## src/rtl/txd_arbiter_if.sv

```systemverilog
// -----------------------------------------------------------------------------
// txd_arbiter_if
//
// Bundles every signal between the UART TX arbiter and its surroundings: the
// two requester byte streams, the UART transmitter holding-register handshake
// and the arbiter status outputs.
//
// Signals:
//   req0_data/valid/last  requester 0 (CPU console) byte stream
//   req0_ready            requester 0 byte accepted
//   req1_data/valid/last  requester 1 (status reporter) byte stream
//   req1_ready            requester 1 byte accepted
//   tx_data/tx_valid      byte to the UART transmitter
//   tx_ready              UART transmitter can accept a byte
//   grant                 one-hot current owner, 2'b00 when idle
//   timeout_pulse         one-cycle strobe when a grant is revoked by timeout
//
// Modports:
//   slave   the arbiter itself
//   master  the environment (requesters plus UART transmitter)
// -----------------------------------------------------------------------------
interface txd_arbiter_if;
  logic [7:0] req0_data;
  logic       req0_valid;
  logic       req0_last;
  logic       req0_ready;
  logic [7:0] req1_data;
  logic       req1_valid;
  logic       req1_last;
  logic       req1_ready;
  logic [7:0] tx_data;
  logic       tx_valid;
  logic       tx_ready;
  logic [1:0] grant;
  logic       timeout_pulse;

  modport slave (
    input  req0_data, req0_valid, req0_last,
    input  req1_data, req1_valid, req1_last,
    input  tx_ready,
    output req0_ready, req1_ready,
    output tx_data, tx_valid,
    output grant, timeout_pulse
  );

  modport master (
    output req0_data, req0_valid, req0_last,
    output req1_data, req1_valid, req1_last,
    output tx_ready,
    input  req0_ready, req1_ready,
    input  tx_data, tx_valid,
    input  grant, timeout_pulse
  );
endinterface

```

## src/rtl/txd_arbiter.sv

```systemverilog
// -----------------------------------------------------------------------------
// txd_arbiter
//
// Shares the single UART TX byte interface between the CPU console stream
// (requester 0) and the board status reporter (requester 1). Ownership is
// granted for a whole packet, alternates round-robin, and is reclaimed if the
// owner goes C_TIMEOUT cycles without a transfer, so neither stream can lock
// the TXD line.
//
// Parameters:
//   C_TIMEOUT  transfer-free cycles allowed before a grant is revoked
//              (default 12000 = 1 ms at 12 MHz, legal 2 .. 2**24)
//
// Ports:
//   CLK12MHZ   system clock
//   reset      synchronous, active-high
//   bus        txd_arbiter_if.slave: requester streams, UART handshake,
//              grant and timeout_pulse status
//
// The data path is a combinational mux selected by the registered state;
// grant and timeout_pulse come straight from flops.
// -----------------------------------------------------------------------------
module txd_arbiter #(
  parameter int unsigned C_TIMEOUT = 12000
) (
  input  logic          CLK12MHZ,
  input  logic          reset,
  txd_arbiter_if.slave  bus
);

  localparam int unsigned CW = $clog2(C_TIMEOUT);
  localparam logic [CW-1:0] CNT_MAX = CW'(C_TIMEOUT - 1);

  // Encoding chosen so the state register doubles as the one-hot grant.
  typedef enum logic [1:0] {
    IDLE = 2'b00,
    GNT0 = 2'b01,
    GNT1 = 2'b10
  } state_t;

  state_t        state;
  logic          prio;            // 0 favours requester 0 on a tie
  logic [CW-1:0] cnt;             // transfer-free cycles in the current grant
  logic          timeout_pulse_q;

  logic [7:0]    tx_data_c;
  logic          tx_valid_c;
  logic          req0_ready_c;
  logic          req1_ready_c;
  logic          cur_last;
  logic          xfer;

  // Pass-through mux from the owning requester to the UART.
  always_comb begin
    // NOTE: every output of this block gets a default first so no path
    // through the case can leave a value unassigned and infer a latch.
    tx_data_c    = 8'h00;
    tx_valid_c   = 1'b0;
    req0_ready_c = 1'b0;
    req1_ready_c = 1'b0;
    cur_last     = 1'b0;
    case (state)
      GNT0: begin
        tx_data_c    = bus.req0_data;
        tx_valid_c   = bus.req0_valid;
        req0_ready_c = bus.tx_ready;
        cur_last     = bus.req0_last;
      end
      GNT1: begin
        tx_data_c    = bus.req1_data;
        tx_valid_c   = bus.req1_valid;
        req1_ready_c = bus.tx_ready;
        cur_last     = bus.req1_last;
      end
      default: ;
    endcase
  end

  // tx_valid_c is zero in IDLE, so this is the owner's valid & ready.
  assign xfer = tx_valid_c & bus.tx_ready;

  always_ff @(posedge CLK12MHZ) begin
    // NOTE: sequential state uses non-blocking assignments so every flop
    // samples the pre-edge values regardless of statement order.
    if (reset) begin
      state           <= IDLE;
      prio            <= 1'b0;
      cnt             <= '0;
      timeout_pulse_q <= 1'b0;
    end else begin
      timeout_pulse_q <= 1'b0;
      case (state)
        IDLE: begin
          cnt <= '0;
          if (bus.req0_valid && (!bus.req1_valid || !prio)) state <= GNT0;
          else if (bus.req1_valid)                          state <= GNT1;
        end
        GNT0, GNT1: begin
          if (xfer) begin
            // A transfer always beats a coinciding timeout.
            cnt <= '0;
            if (cur_last) begin
              state <= IDLE;
              prio  <= (state == GNT0);
            end
          end else if (cnt == CNT_MAX) begin
            state           <= IDLE;
            prio            <= (state == GNT0);
            timeout_pulse_q <= 1'b1;
            cnt             <= '0;
          end else begin
            cnt <= cnt + CW'(1);
          end
        end
        default: state <= IDLE;
      endcase
    end
  end

  assign bus.tx_data       = tx_data_c;
  assign bus.tx_valid      = tx_valid_c;
  assign bus.req0_ready    = req0_ready_c;
  assign bus.req1_ready    = req1_ready_c;
  assign bus.grant         = state;
  assign bus.timeout_pulse = timeout_pulse_q;

endmodule
```

## src/flat_wrapper.sv

```systemverilog
// flat-port wrapper written by rule: the top's interface ports become plain ports
module txd_arbiter_flat 
#(
  parameter int unsigned C_TIMEOUT = 12000
)
  (CLK12MHZ, reset, bus_req0_data, bus_req0_valid, bus_req0_last, bus_req1_data, bus_req1_valid, bus_req1_last, bus_tx_ready, bus_req0_ready, bus_req1_ready, bus_tx_data, bus_tx_valid, bus_grant, bus_timeout_pulse);
  txd_arbiter_if bus_i ();
  input  logic CLK12MHZ;
  input  logic reset;
  input wire logic [$bits(bus_i.req0_data)-1:0] bus_req0_data;
  input wire logic [$bits(bus_i.req0_valid)-1:0] bus_req0_valid;
  input wire logic [$bits(bus_i.req0_last)-1:0] bus_req0_last;
  input wire logic [$bits(bus_i.req1_data)-1:0] bus_req1_data;
  input wire logic [$bits(bus_i.req1_valid)-1:0] bus_req1_valid;
  input wire logic [$bits(bus_i.req1_last)-1:0] bus_req1_last;
  input wire logic [$bits(bus_i.tx_ready)-1:0] bus_tx_ready;
  output wire logic [$bits(bus_i.req0_ready)-1:0] bus_req0_ready;
  output wire logic [$bits(bus_i.req1_ready)-1:0] bus_req1_ready;
  output wire logic [$bits(bus_i.tx_data)-1:0] bus_tx_data;
  output wire logic [$bits(bus_i.tx_valid)-1:0] bus_tx_valid;
  output wire logic [$bits(bus_i.grant)-1:0] bus_grant;
  output wire logic [$bits(bus_i.timeout_pulse)-1:0] bus_timeout_pulse;
  assign bus_i.req0_data = bus_req0_data;
  assign bus_i.req0_valid = bus_req0_valid;
  assign bus_i.req0_last = bus_req0_last;
  assign bus_i.req1_data = bus_req1_data;
  assign bus_i.req1_valid = bus_req1_valid;
  assign bus_i.req1_last = bus_req1_last;
  assign bus_i.tx_ready = bus_tx_ready;
  assign bus_req0_ready = bus_i.req0_ready;
  assign bus_req1_ready = bus_i.req1_ready;
  assign bus_tx_data = bus_i.tx_data;
  assign bus_tx_valid = bus_i.tx_valid;
  assign bus_grant = bus_i.grant;
  assign bus_timeout_pulse = bus_i.timeout_pulse;
  txd_arbiter #(.C_TIMEOUT(C_TIMEOUT)) u_core (.CLK12MHZ(CLK12MHZ), .reset(reset), .bus(bus_i));
endmodule
```

## config.mk

```make
export PLATFORM = ihp-sg13g2
export DESIGN_NAME = txd_arbiter_flat
export DESIGN_NICKNAME = d
export VERILOG_FILES = /design/src/rtl/txd_arbiter_if.sv /design/src/rtl/txd_arbiter.sv /design/src/flat_wrapper.sv
export SDC_FILE = /design/constraint.sdc
export NUM_CORES = 1
export LEC_CHECK = 0
export BUFFER_PORTS_ARGS = -buffer_cell sg13g2_buf_2
export CAP_MARGIN = 10
export CORE_MARGIN = 22
export CORE_UTILIZATION = 28
export CTS_CLUSTER_SIZE = 7
export DETAILED_ROUTE_END_ITERATION = 16
export MAX_ROUTING_LAYER = Metal4
export PLACE_DENSITY_LB_ADDON = 0.08
export SLEW_MARGIN = 0
export SYNTH_ARGS = -nofsm -noshare
export SYNTH_HDL_FRONTEND = slang
export SYNTH_SLANG_ARGS = --single-unit
```

## constraint.sdc

```tcl
create_clock -name CLK12MHZ -period 1.5 [get_ports CLK12MHZ]
set_input_delay 0.15 -clock CLK12MHZ [delete_from_list [all_inputs] [get_ports CLK12MHZ]]
set_output_delay 0.15 -clock CLK12MHZ [all_outputs]
set_load 0.01 [all_outputs]
```

==> Word-level counts from Yosys, hierarchy flattened <==
Cells that the tools add are included.
{ "op_classes": {"reduce_logical": 11, "bitwise": 2, "eq_ne": 7, "n_mux": 18, "n_addsub": 1} }
{ "ops": {"columns": ["cell", "count"], "rows": [
  ["$mux 14", 2],
  ["$pmux 14 s2", 1],
  ["$pmux 8 s2", 1],
  ["$add 14x1->14 const B", 1],
  ["$eq 14x14->1 const B", 1],
  ["$mux 2", 5],
  ["$mux 1", 6],
  ["$ne 3x2->1 const B", 2],
  ["$reduce_and 3->1", 2],
  ["$pmux 1 s2", 2],
  ["$pmux 2 s2", 1],
  ["$reduce_bool 2->1", 2],
  ["$ne 3x1->1 const B", 1],
  ["$reduce_or 3->1", 1],
  ["$eq 2x1->1 const B", 1],
  ["$eq 2x2->1 const B", 1],
  ["$logic_not 1->1", 2],
  ["$logic_not 2->1", 1],
  ["$ne 2x1->1 const B", 1],
  ["$reduce_or 2->1", 1],
  ["$and 1x1->1", 1],
  ["$logic_and 1x1->1", 1],
  ["$logic_or 1x1->1", 1],
  ["$not 1->1", 1]
]} }
{ "word_totals": {"out_inout_bits": 14, "wordCells": 43, "input_bits": 23, "ff_bits": 18} }

==> Logic depth before layout (Yosys ltp) <==
Gate-level depths: netlist of the first run.
{ "logic_depth": {"ltp_word": 5, "ltp_mapped": 6, "depth_no_buf": 5} }

==> Worst setup path before layout of the first run <==
Ideal clock, no wire load.
{ "synth_path": {"path_kind": "register to register", "start": "register u_core.cnt[0]", "end": "register u_core.cnt[13]", "arrival_ns": 0.887, "t_required_ns": 1.371, "synth_period_minus_slack_ns": 1.016, "path_stages_with_launch": 6, "path_slack_ns": 0.484, "setup_time_ns": 0.129, "n_path_buf": 0, "cell_sequence": "dfrbpq_1 > and3_2 > nand3_1 > nor4_2 > xnor2_1 > nor2_1"} }
{ "synth_via": {"elab_chain_len": 4, "elab_cells_between_ends": 5, "cone_classes": "add/sub (1); eq/ne (1); mux (3)"} }
{ "synth_lines": {"columns": ["element", "line", "source"], "rows": [
  ["from (decl)", "txd_arbiter.sv:43", "logic [CW-1:0] cnt;"],
  ["from (signal assigned)", "txd_arbiter.sv:112", "cnt <= cnt + CW'(1);"],
  ["$add 14x1->14 or $eq 14x14->1 (tied branches)", "txd_arbiter.sv:112, txd_arbiter.sv:106", null],
  ["$mux 14 (*)", "txd_arbiter.sv:106", "end else if (cnt == CNT_MAX) begin"],
  ["$mux 14 (*)", "txd_arbiter.sv:99", "if (xfer) begin"],
  ["$pmux 14 s2 (*)", "txd_arbiter.sv:92", "case (state)"]
]} }
Mark *: on every way between the ends. The rest lies on a longest branch, timed or not.
A chain may end at the register's enable or synchronous reset.

==> Final worst setup path of the first run <==
{ "layout_path": {"start": "register u_core.state[1], in the netlist u_core.bus.grant[1]", "end": "register u_core.cnt[7]"} }
{ "layout_via": {"elab_chain_len": 5, "elab_cells_between_ends": 9, "cone_classes": "eq/ne (2); mux (3); bitwise (1); reduce/logical (3)"} }
{ "layout_lines": {"columns": ["element", "line", "source"], "rows": [
  ["from (decl)", "txd_arbiter.sv:41", "state_t state;"],
  ["from (signal assigned)", "txd_arbiter.sv:86", "state <= IDLE;"],
  ["from (signal assigned)", "txd_arbiter.sv:95", "if (bus.req0_valid && (!bus.req1_valid || !prio)) state <= GNT0;"],
  ["from (signal assigned)", "txd_arbiter.sv:96", "else if (bus.req1_valid) state <= GNT1;"],
  ["$eq 2x2->1 or $eq 2x1->1 (tied branches)", "txd_arbiter.sv:62, txd_arbiter.sv:92", null],
  ["$pmux 1 s2", "txd_arbiter.sv:62", "case (state)"],
  ["$and 1x1->1", "txd_arbiter.sv:80", "assign xfer = tx_valid_c & bus.tx_ready;"],
  ["$mux 14", "txd_arbiter.sv:99", null],
  ["$pmux 14 s2", "txd_arbiter.sv:92", null]
]} }
Parallel ways exist; a longest one is shown, timed or not.

==> results.md, run 1 <==
* Outcome: complete, no violations
* Global-route congestion overflow total at 0
* Die Outline Area at ~17000 um2
* DRT iter0 DRCs at 58
* H-tree levels at 2
* Effective utilization at floorplan at between 20% and 30%
* TritonCTS clock tree: done
* Fillcell total at 507
* Startpoint Class: flip-flop
* Setup repair after global routing missed its margin: false
* Reg2reg setup slack at 0.23 ns
* Cells taking the most area after synthesis: sg13g2_dfrbpq_1 (42%), sg13g2_a21oi_1 (6.0%), sg13g2_a22oi_1 (5.6%), sg13g2_nand2_1 (4.8%), sg13g2_and2_1 (4.3%)
* Yosys cell types at 30
* Post-Synthesis Cell Area at 2125 um2
* Worst Max-Slew Pin Slew at between 0.3 and 0.4 ns
* Data required time at the worst endpoint at between 1.5 and 2 ns
* Max Slew Vio Count at 0
* Clk buf depth at 2
* Wire length of the first global-routing pass at between 7 and 8 mm
* Die boundary width at 131.1 um
* Count of cells resized by post-cts repair at 0
* Core footprint at 7225 um2
* Via count of the routed design at 1134
* Total number of clock tree sinks at 18
* Share of the cycle needed by the critical path after routing at 84.86%
* Cells after Synth at 148
* First-pass detailed-route iteration total at 4
* Pre-CTS worst setup slack at approximately 0.24 ns
* Max-fanout violation count at 0
* Tap Cells at 0
* Number of DRC violations after detailed routing at 0
* Setup total negative slack at 0 ns
* Clock slew at the register clock pins of the worst setup and hold paths at 0.04 ns
* Standby leakage power at ~290 nW
* Number of inserted diodes at 0
* Port bufs at 36
* Antenna violations before repair at 0
* Setup fix buffers added after clock tree synthesis at 0
* Maximum clock skew at final layout at 0.005246 ns
* Data arrival at the endpoint of the critical path at 1.32 ns
* Final critical-path setup slack at ~0.23 ns
* Avg Cell Area, Syn at about 14 um2
* Pwr Total at around 1.1 mW
* Yosys reg bits at 18
* Y dimension of the die at about 130 um
* Fraction of layout instances using a drive strength above 1 at a little over a fifth
* Final standard cell utilization of the core at 36.82%
* Timing-limited maximum frequency at ~790 MHz
* Leading cell type in the layout, fill and taps excluded: sg13g2_buf_2
* Boundary pin count at 37
* Std cell rows at 22
* Detailed placement HPWL at approximately 3.9 mm
* Per-cell routed wire length at 22.58 um
* Crit Path Class: reg -> reg
* GR Util All Layers at under 10%
* Pwr/cell area at between 300 and 400 nW/um2
* Hold Fails Final Rpt at 0
* Vias per cell at ~5.4
* Cell count of the worst reg-to-reg path at 5
* Post-synthesis cell type with the largest combined area: sg13g2_dfrbpq_1
* Maximum number of pins on one net before global-route repair at 9
* CTS root buffer: sg13g2_buf_4
* Vias in the first global route at between 1000 and 1500
* Min-Delay Path Class: in -> reg
* Max-slew headroom at 84.96%
* Number of antenna-violating nets in the routed design at 0
* Critical Path Sink: u_core.cnt[7]
* Count of hold-fix buffers inserted at cts at 0
* CTS Buf Count at 5
* Top-area cell type share of the netlist area at between 40% and 50%
* Top library cells by usage in the layout, fill and taps aside: sg13g2_buf_2 (36), sg13g2_dfrbpq_1 (18), sg13g2_tiehi (18)
* Sum of routed wire length over all layers at approximately 4.7 mm
* Fraction of the yosys area taken by sequential cells at between 40% and 50%
* Net total in the final layout at roughly 230
* Max Cap Violations at 0
* Kind of end point of the critical path: flip-flop
* Skew-Pair Late Insertion Delay at 0.19 ns
* Worst vdd rail ir drop at about 5.7 mV
* Final GP Congestion at approximately 0.76
* First element of the critical path: u_core.bus.grant[1]
* Worst reg2reg path endpoint: u_core.cnt[7]
* Max Fanout on Critical Path at 8
* Layout overhead on the synthesized area at 25.19%
* Time the final worst path needs with I/O delays and setup at 1.273 ns
* Number of setup violations in the final report at 0
* Warnings, synthesis at 1
* Reg-to-reg startpoint: u_core.bus.grant[1]
flip-flops by register name, summed over array words and instances, names as in the netlist:
name,cells
u_core.bus.grant,2
u_core.bus.timeout_pulse,1
u_core.cnt,14
u_core.prio,1
synthesized netlist by cell type (all sizes together):
| library cell | n |
|---|---|
| nor3 | 5 |
| or4 | 1 |
| o21ai | 3 |
| and3 | 4 |
| and4 | 1 |
| xor2 | 3 |
| nand4 | 3 |
| inv | 12 |
| nor4 | 2 |
| dfrbpq | 18 |
| a221oi | 3 |
| a21o | 1 |
| nor2 | 12 |
| nand3b | 2 |
| and2 | 10 |
| a21oi | 14 |
| nand2 | 15 |
| nand3 | 4 |
| tiehi | 1 |
| or2 | 2 |
| nor2b | 5 |
| nand2b | 5 |
| xnor2 | 5 |
| buf | 6 |
| a22oi | 11 |
worst max-delay path, stage by stage, from the launching register on:
cell and delay (ns):
sg13g2_dfrbpq_1 0.25, sg13g2_buf_1 0.17, sg13g2_nand3b_1 0.19, sg13g2_a22oi_1 0.16, sg13g2_o21ai_1 0.23, sg13g2_nor3_1 0.14
how the worst min path moves through the flow:
stage | from | to | depth (start not counted)
after floorplan | u_core.cnt[7] | u_core.cnt[7] | 2
after global placement | u_core.cnt[7] | u_core.cnt[7] | 2
after detailed placement | u_core.cnt[7] | u_core.cnt[7] | 2
after CTS | reset | u_core.cnt[0] | 2
after global routing | reset | u_core.cnt[0] | 2
final | reset | u_core.cnt[0] | 2
stage by stage:
step / std cells / instance area [um2] / hold WS (ns)
after global routing: 210 / 2660 / 0.1240
after CTS: 210 / 2660 / 0.1179
after floorplan: 165 / 2248 / 0.2632
after detailed placement: 203 / 2576 / 0.2815
after global placement: 203 / 2576 / 0.2805
final: 210 / 2660 / 0.1205
cell type report:
type | count | area, um2 | area share (%)
flip-flops and latches | 18 | 881.8 | 33.15
tie cells | 18 | 130.6 | 4.911
inverters | 12 | 65.32 | 2.456
clock inverters | 2 | 10.89 | 0.4093
clock buffers | 5 | 72.58 | 2.729
repair buffers | 44 | 384.7 | 14.46
multi-input cells | 111 | 1114 | 41.88
power by group:
part	internal, mW	switching (mW)
combinational	0.0644	0.0852
sequential	0.659	0.00695
clock	0.126	0.116
per-layer routing:
metal	up-vias	wire length, um	global-route usage (%)	share of wire [%]
Metal1	630	-	-	-
Metal3	13	2452	7.003	52
Metal5	-	0	-	0
Metal4	0	44	0	0.93
Metal2	491	2245	8.657	47
cells by family (layout without fill, tap and decap cells):
| family | after synthesis | in the layout | share of synthesized area, % |
|---|---|---|---|
| other cells | 1 | 18 | 0.3417 |
| buf+inv | 18 | 63 | 5.723 |
| simple gates | 71 | 71 | 31.43 |
| flops | 18 | 18 | 41.51 |
| compound gates | 32 | 32 | 15.53 |
| xor+xnor | 8 | 8 | 5.466 |
Power figures use the tool's default switching activity.
==> run 2: changes to the inputs <==
--- a/config.mk
+++ b/config.mk
@@ -5,6 +5,7 @@
 export SDC_FILE = /design/constraint.sdc
 export NUM_CORES = 1
 export LEC_CHECK = 0
+export ABC_AREA = 1
 export BUFFER_PORTS_ARGS = -buffer_cell sg13g2_buf_2
 export CAP_MARGIN = 10
 export CORE_MARGIN = 22
==> constraint.sdc (replaced) <==
create_clock -name CLK12MHZ -period 1.3 [get_ports CLK12MHZ]
set_input_delay 0.13 -clock CLK12MHZ [delete_from_list [all_inputs] [get_ports CLK12MHZ]]
set_output_delay 0.13 -clock CLK12MHZ [all_outputs]
set_load 0.01 [all_outputs]
==> results.md, run 2 <==
* Tightest hold margin at 0.08861 ns (was 0.1205 ns)
* Max Cap Violations at 0 (unchanged)
* Warnings, synthesis at 1 (unchanged)
* Slowest stage cell, crit path: sg13g2_dfrbpq_1 (unchanged)
* Number of setup violations in the final report at 0 (unchanged)
* First-pass detailed-route iteration total at 4 (unchanged)
* Commonest cells in the synthesized netlist: sg13g2_nand2_1 (34), sg13g2_inv_1 (26), sg13g2_dfrbpq_1 (18), sg13g2_nor2_1 (16) (was sg13g2_dfrbpq_1 (18), sg13g2_a21oi_1 (14), sg13g2_nand2_1 (14), sg13g2_inv_1 (12), sg13g2_nor2_1 (12))
* Number of DRC violations after detailed routing at 0 (unchanged)
* Fraction of the yosys area taken by sequential cells at 41.90% (was 41.51%)
* Avg Cell Area, Syn at 12.68 um2 (was 14.36 um2)
* CTS root buffer: sg13g2_buf_4 (unchanged)
* Boundary pin count at 37 (unchanged)
* Sum of routed wire length over all layers at 4.283 mm (was 4.742 mm)
* Post-Synthesis Cell Area at 2105 um2 (was 2125 um2)
* DRT iter0 DRCs at 35 (was 58)
* Standby leakage power at 287.2 nW (was 287.0 nW)
* Number of inserted diodes at 0 (unchanged)
* Net total in the final layout at 251 (was 233)
* Final GP Congestion at 0.5944 (was 0.7622)
* Global-route congestion overflow total at 0 (unchanged)
* Largest register FFs at 14 (unchanged)
* Pre-CTS worst setup slack at 0.2194 ns (was 0.2412 ns)
* Most frequent CP cell: sg13g2_inv_2
* Outcome: complete, no violations (unchanged)
* Count of cells resized by post-cts repair at 0 (unchanged)
* Slowest stage delay, CP at 0.27 ns (was 0.25 ns)
* Top flip-flop cell by instance count after synthesis: sg13g2_dfrbpq_1 (unchanged)
* Tap Cells at 0 (unchanged)
* Sequence of cells on the critical path: inv_2 -> nor2_2 -> inv_2 -> buf_1 -> o21ai_1 -> buf_2 (was buf_1 -> nand3b_1 -> a22oi_1 -> o21ai_1 -> nor3_1)
* Setup total negative slack at 0 ns (unchanged)
* Top-area cell type share of the netlist area at 41.90% (was 41.51%)
* Crit Path Class: reg -> out (was reg -> reg)
* Effective utilization at floorplan at 29.29% (was 29.41%)
* Startpoint Class: flip-flop (unchanged)
* Vias in the first global route at 1226 (was 1220)
* Per-cell routed wire length at 18.79 um (was 22.58 um)
* Min-Delay Path Class: in -> reg (unchanged)
* Setup repair after global routing missed its margin: false (unchanged)
* Total number of clock tree sinks at 18 (unchanged)
* Vias per cell at 4.943 (was 5.400)
* Final standard cell utilization of the core at 36.69% (was 36.82%)
* Clk buf depth at 2 (unchanged)
* Metal3 wirelength from detailed routing at 1.575 mm (was 2.452 mm)
* Max-fanout violation count at 0 (unchanged)
* Cells after Synth at 166 (was 148)
* Detailed placement HPWL at 3.630 mm (was 3.919 mm)
* Max Slew Vio Count at 0 (unchanged)
* Max Fanout on Critical Path at 8 (unchanged)
* Top-count cell post-synth: sg13g2_nand2_1 (was sg13g2_dfrbpq_1)
* Total length of routed Metal4 wires at 40 um (was 44 um)
* Top library cells by usage in the layout, fill and taps aside: sg13g2_buf_2 (36), sg13g2_nand2_1 (34), sg13g2_inv_1 (28) (was sg13g2_buf_2 (36), sg13g2_dfrbpq_1 (18), sg13g2_tiehi (18))
* Timing-limited maximum frequency at 879.2 MHz
* Leading cell type in the layout, fill and taps excluded: sg13g2_buf_2 (unchanged)
* Data arrival at the endpoint of the critical path at 1.01 ns (was 1.32 ns)
* Clock slew at the register clock pins of the worst setup and hold paths at 0.04 ns (about the same)
* TritonCTS clock tree: done (unchanged)
* Wire length of the first global-routing pass at 7.329 mm (was 7.401 mm)
* Pwr/cell area at 600.8 nW/um2 (was 397.9 nW/um2)
* H-tree levels at 2 (unchanged)
* Post-synthesis cell type with the largest combined area: sg13g2_dfrbpq_1 (unchanged)
* Port bufs at 36 (unchanged)
* Yosys cell types at 20 (was 30)
* Final critical-path setup slack at 0.1626 ns (was 0.2272 ns)
* Y dimension of the die at 130.7 um (was 131.1 um)
* Share of the cycle needed by the critical path after routing at 87.49%
* Pwr Total at 1.584 mW (was 1.058 mW)
* Die boundary width at 130.7 um (was 131.1 um)
* Data required time at the worst endpoint at 1.17 ns (was 1.55 ns)
* Time the final worst path needs with I/O delays and setup at 1.137 ns
* Hold Fails Final Rpt at 0 (unchanged)
* Number of antenna-violating nets in the routed design at 0 (unchanged)
* Cells taking the most area after synthesis: sg13g2_dfrbpq_1 (42%), sg13g2_nand2_1 (12%), sg13g2_inv_1 (6.7%), sg13g2_nor3_1 (5.6%), sg13g2_o21ai_1 (5.6%) (was sg13g2_dfrbpq_1 (42%), sg13g2_a21oi_1 (6.0%), sg13g2_a22oi_1 (5.6%), sg13g2_nand2_1 (4.8%), sg13g2_and2_1 (4.3%))
* Layout overhead on the synthesized area at 25.26% (was 25.19%)
* Via count of the routed design at 1127 (was 1134)
* Metal2 WL at 2.667 mm (was 2.245 mm)
* Antenna violations before repair at 0 (unchanged)
* Kind of end point of the critical path: output pin (was flip-flop)
* Count of hold-fix buffers inserted at cts at 0 (unchanged)
* CTS Buf Count at 5 (unchanged)
* Maximum number of pins on one net before global-route repair at 9 (unchanged)
* GR Util All Layers at 5.215% (was 5.394%)
* Setup fix buffers added after clock tree synthesis at 0 (unchanged)
* Skew-Pair Late Insertion Delay at 0.19 ns (about the same)
* Worst Max-Slew Pin Slew at 0.1591 ns (was 0.3770 ns)
* Std cell rows at 22 (unchanged)
* CP Buf/Inv Count at 4 (was 1)
* Yosys reg bits at 18 (unchanged)
* Core footprint at 7185 um2 (was 7225 um2)
* Max-slew headroom at 93.66% (was 84.96%)
* Die Outline Area at 17080 um2 (was 17190 um2)
* Top reg by flops: u_core.cnt (unchanged)
* Worst vdd rail ir drop at 11.55 mV (was 5.747 mV)
* Fraction of layout instances using a drive strength above 1 at 26.32% (was 21.90%)
* Largest delay share family, worst path: buffers and inverters (was compound AO/OA/AOI/OAI gates)
* Maximum clock skew at final layout at 0.005927 ns (was 0.005246 ns)
-- run 2: changes by cell type after synthesis, moves of 5 or more --
cell / delta
sg13g2_o21ai_1: +10
sg13g2_a21oi_1: -5
sg13g2_and2_1: -10
sg13g2_a22oi_1: -10
sg13g2_nand2_2: +7
sg13g2_inv_1: +14
sg13g2_nor3_1: +8
sg13g2_nand2_1: +20
sg13g2_nor2_2: +6
-- run 2: metal layers --
metal   global-route usage, %  part of all wire (%)  up-vias
Metal1                      -                     -      642
Metal2                  9.978                    62      477
Metal3                  5.557                    37        8
Metal4                      0                  0.93        0
Metal5                      -                     0        -
-- run 2: cell type report --
class	instances	area, um2
clock buffers	5	72.58
flip-flops and latches	18	881.8
multi-input cells	116	1018
inverters	30	174.2
clock inverters	2	10.89
repair buffers	39	348.4
fillers	503	4549
tie cells	18	130.6
-- run 2: cell families after synthesis --
family                    count (synthesis)  share of synthesized area, %
and+or+nand+nor                          91                         36.98
buffers and inverters                    31                         9.397
AOI/OAI and AO/OA                        23                         9.998
DFF                                      18                         41.90
xor gates and xnor gates                  2                         1.379
other                                     1                        0.3448
-- run 2: final timing paths --
check / from / end / slack, ns / depth (start not counted)
worst min register to register: u_core.prio / u_core.prio / 0.30 / 2
worst min-delay path: reset / u_core.bus.grant[0] / 0.09 / 2
worst max register to register: u_core.bus.grant[1] / u_core.bus.grant[0] / 0.22 / 10
worst max-delay path: u_core.bus.grant[0] / bus_tx_data[3] / 0.16 / 6
-- run 2: power breakdown --
group	total, mW	internal [mW]	switching [mW]
Clock	0.284	0.146	0.138
Combinational	0.461	0.178	0.283
Sequential	0.839	0.803	0.0358
-- run 2: stage by stage --
stage | std cells | area (um2)
final | 228 | 2636
after global routing | 228 | 2636
after CTS | 228 | 2636
after detailed placement | 221 | 2553
after global placement | 221 | 2553
after floorplan | 183 | 2228
==> run 3: changes to the inputs <==
--- a/config.mk
+++ b/config.mk
@@ -5,11 +5,10 @@
 export SDC_FILE = /design/constraint.sdc
 export NUM_CORES = 1
 export LEC_CHECK = 0
-export ABC_AREA = 1
 export BUFFER_PORTS_ARGS = -buffer_cell sg13g2_buf_2
 export CAP_MARGIN = 10
 export CORE_MARGIN = 22
-export CORE_UTILIZATION = 28
+export CORE_UTILIZATION = 25
 export CTS_CLUSTER_SIZE = 7
 export DETAILED_ROUTE_END_ITERATION = 16
 export MAX_ROUTING_LAYER = Metal4
==> results.md, run 3 (synthesized netlist as in run 1, its figures left out) <==
* Std cell rows at 24 (was 22)
* Metal3 wirelength from detailed routing at 2.563 mm (was 1.575 mm)
* Number of setup violations in the final report at 0 (unchanged)
* Post-DP Area at 2593 um2 (was 2553 um2)
* Via count of the routed design at 1197 (was 1127)
* Worst vdd rail ir drop at 5.548 mV (was 11.55 mV)
* Setup fix buffers added after clock tree synthesis at 0 (unchanged)
* Number of DRC violations after detailed routing at 0 (unchanged)
* Timing-limited maximum frequency at 875.6 MHz (was 879.2 MHz)
* Min-Delay Path Class: in -> reg (unchanged)
* Max Cap Violations at 0 (unchanged)
* Switching component of the power at 241.7 uW (was 456.1 uW)
* Outcome: complete, no violations (unchanged)
* Setup total negative slack at 0 ns (unchanged)
* Per-cell routed wire length at 23.39 um (was 18.79 um)
* Setup repair after global routing missed its margin: false (unchanged)
* Metal2 WL at 2.349 mm (was 2.667 mm)
* Crit Path Class: reg -> out (unchanged)
* Top library cells by usage in the layout, fill and taps aside: sg13g2_buf_2 (39), sg13g2_dfrbpq_1 (18), sg13g2_tiehi (18) (was sg13g2_buf_2 (36), sg13g2_nand2_1 (34), sg13g2_inv_1 (28))
* Total number of clock tree sinks at 18 (unchanged)
* Wire length of the first global-routing pass at 7.804 mm (was 7.329 mm)
* Number of antenna-violating nets in the routed design at 0 (unchanged)
* Boundary pin count at 37 (unchanged)
* Data required time at the worst endpoint at 1.17 ns (about the same)
* Detailed placement HPWL at 4.178 mm (was 3.630 mm)
* Vias per cell at 5.646 (was 4.943)
* Layout overhead on the synthesized area at 26.13% (was 25.26%)
* Kind of end point of the critical path: output pin (unchanged)
* Maximum number of pins on one net before global-route repair at 9 (unchanged)
* Sum of routed wire length over all layers at 4.958 mm (was 4.283 mm)
* Skew-Pair Late Insertion Delay at 0.19 ns (about the same)
* Pwr/cell area at 457.3 nW/um2 (was 600.8 nW/um2)
* CTS root buffer: sg13g2_buf_4 (unchanged)
* Vias in the first global route at 1292 (was 1226)
* Max Fanout on Critical Path at 8 (unchanged)
* Total length of routed Metal4 wires at 45 um (was 40 um)
* Y dimension of the die at 136.2 um (was 130.7 um)
* Startpoint Class: flip-flop (unchanged)
* Net total in the final layout at 235 (was 251)
* Share of the cycle needed by the critical path after routing at 87.85% (was 87.49%)
* First-pass detailed-route iteration total at 4 (unchanged)
* Largest register FFs at 14 (unchanged)
* Port bufs at 36 (unchanged)
* Global-route congestion overflow total at 0 (unchanged)
* Clock slew at the register clock pins of the worst setup and hold paths at 0.04 ns (about the same)
* Final GP Congestion at 0.6757 (was 0.5944)
* Time the final worst path needs with I/O delays and setup at 1.142 ns (was 1.137 ns)
* TritonCTS clock tree: done (unchanged)
* Sequence of cells on the critical path: buf_1 -> nor2b_1 -> buf_1 -> a22oi_1 -> inv_1 -> buf_2 (was inv_2 -> nor2_2 -> inv_2 -> buf_1 -> o21ai_1 -> buf_2)
* Hold Fails Final Rpt at 0 (unchanged)
* Count of hold-fix buffers inserted at cts at 0 (unchanged)
* Clk buf depth at 2 (unchanged)
* Fillcell total at 582 (was 503)
* Top reg by flops: u_core.cnt (unchanged)
* Slowest stage cell, crit path: sg13g2_dfrbpq_1 (unchanged)
* GR Util All Layers at 5.335% (was 5.215%)
* Maximum clock skew at final layout at 0.004988 ns (was 0.005927 ns)
* CTS Buf Count at 5 (unchanged)
* Antenna violations before repair at 0 (unchanged)
* Core footprint at 8317 um2 (was 7185 um2)
* Leading cell type in the layout, fill and taps excluded: sg13g2_buf_2 (unchanged)
* Switching share of power at 19.72% (was 28.80%)
* Effective utilization at floorplan at 25.55% (was 29.29%)
* Clock group share of total power at 22.7% (was 17.9%)
* Worst Max-Slew Pin Slew at 0.2160 ns (was 0.1591 ns)
* Tap Cells at 0 (unchanged)
* Data arrival at the endpoint of the critical path at 1.01 ns (about the same)
* Max Slew Vio Count at 0 (unchanged)
* Max-slew headroom at 91.38% (was 93.66%)
* Number of inserted diodes at 0 (unchanged)
* Slowest stage delay, CP at 0.20 ns (was 0.27 ns)
* Max-fanout violation count at 0 (unchanged)
* DRT iter0 DRCs at 62 (was 35)
* Sequential share of power at 62.7% (was 53.0%)
* Fraction of layout instances using a drive strength above 1 at 23.11% (was 26.32%)
* Internal Pwr Total at 983.3 uW (was 1.127 mW)
* Die Outline Area at 18550 um2 (was 17080 um2)
* Part of the total power dissipated in combinational logic at 14.6% (was 29.1%)
* Die boundary width at 136.2 um (was 130.7 um)
* Final cell area excluding filler cells at 2680 um2 (was 2636 um2)
* Most frequent CP cell: sg13g2_buf_1 (was sg13g2_inv_2)
* H-tree levels at 2 (unchanged)
* Standby leakage power at 356.3 nW (was 287.2 nW)
==> run 3: changes by cell type in the layout (fill, tap and decap cells not counted), sizes merged, moves of 10 or more <==
cell and delta:
o21ai -10, and2 +10, a22oi +10, inv -18, nor2 -10, nand2 -27
==> run 3: path summary, 6_finish.rpt <==
kind                       start              to  slack (ns)  depth (start not counted)
max reg2reg        u_core.cnt[0]  u_core.cnt[12]        0.19                          5
max          u_core.bus.grant[1]  bus_tx_data[1]        0.16                          6
min reg2reg        u_core.cnt[7]   u_core.cnt[7]        0.29                          2
min                        reset   u_core.cnt[8]         0.1                          2
==> run 3: worst max-delay path: cells and delay by family (launching register included) <==
kind,cells,cell delay [ns]
buffers and inverters,4,0.44
and+or+nand+nor,1,0.10
DFF,1,0.20
AOI/OAI and AO/OA,1,0.09
==> run 3: layer usage <==
metal | up-vias | GRT usage (%) | part of all wire, %
Metal3 | 16 | 6.498 | 52
Metal4 | 0 | 0 | 0.91
Metal5 | - | - | 0
Metal2 | 549 | 9.110 | 47
Metal1 | 632 | - | -
==> run 3: cell type report <==
cell class / instances / area [um2] / share of cell area, %
Timing Repair Buffer: 46 / 404.6 / 15.10
Inverter: 12 / 65.32 / 2.437
Multi-Input combinational cell: 111 / 1114 / 41.57
Sequential cell: 18 / 881.8 / 32.90
Tie cell: 18 / 130.6 / 4.875
Clock inverter: 2 / 10.89 / 0.4062
Clock buffer: 5 / 72.58 / 2.708
==> run 3: power by group through the flow <==
stage	logic [mW]	registers (mW)	clock network (mW)
floorplan	0.100	0.776	0
global placement	0.178	0.777	0
detailed placement	0.178	0.777	0
CTS	0.178	0.768	0.290
global route	0.200	0.769	0.312
finish	0.179	0.768	0.278
==> run 3: per-stage QoR <==
step	power, mW	worst slack (ns)	utilization [%]	hold slack [ns]	instances
2_1_floorplan	0.8761	0.2837	-	0.2632	165
3_3_place_gp	0.9550	0.1505	31.17	0.2765	205
3_5_place_dp	0.9554	0.1296	31.17	0.2832	205
4_1_cts	1.236	0.1048	32.18	0.09208	212
5_1_grt	1.281	0.03240	32.22	0.09142	212
6_report	1.225	0.1579	32.22	0.09561	212
==> run 3: what timing repair did <==
item,in CTS,in global routing
endpoints found under the setup margin,0,12
endpoints found under the hold margin,0,0
resized for setup,0,2
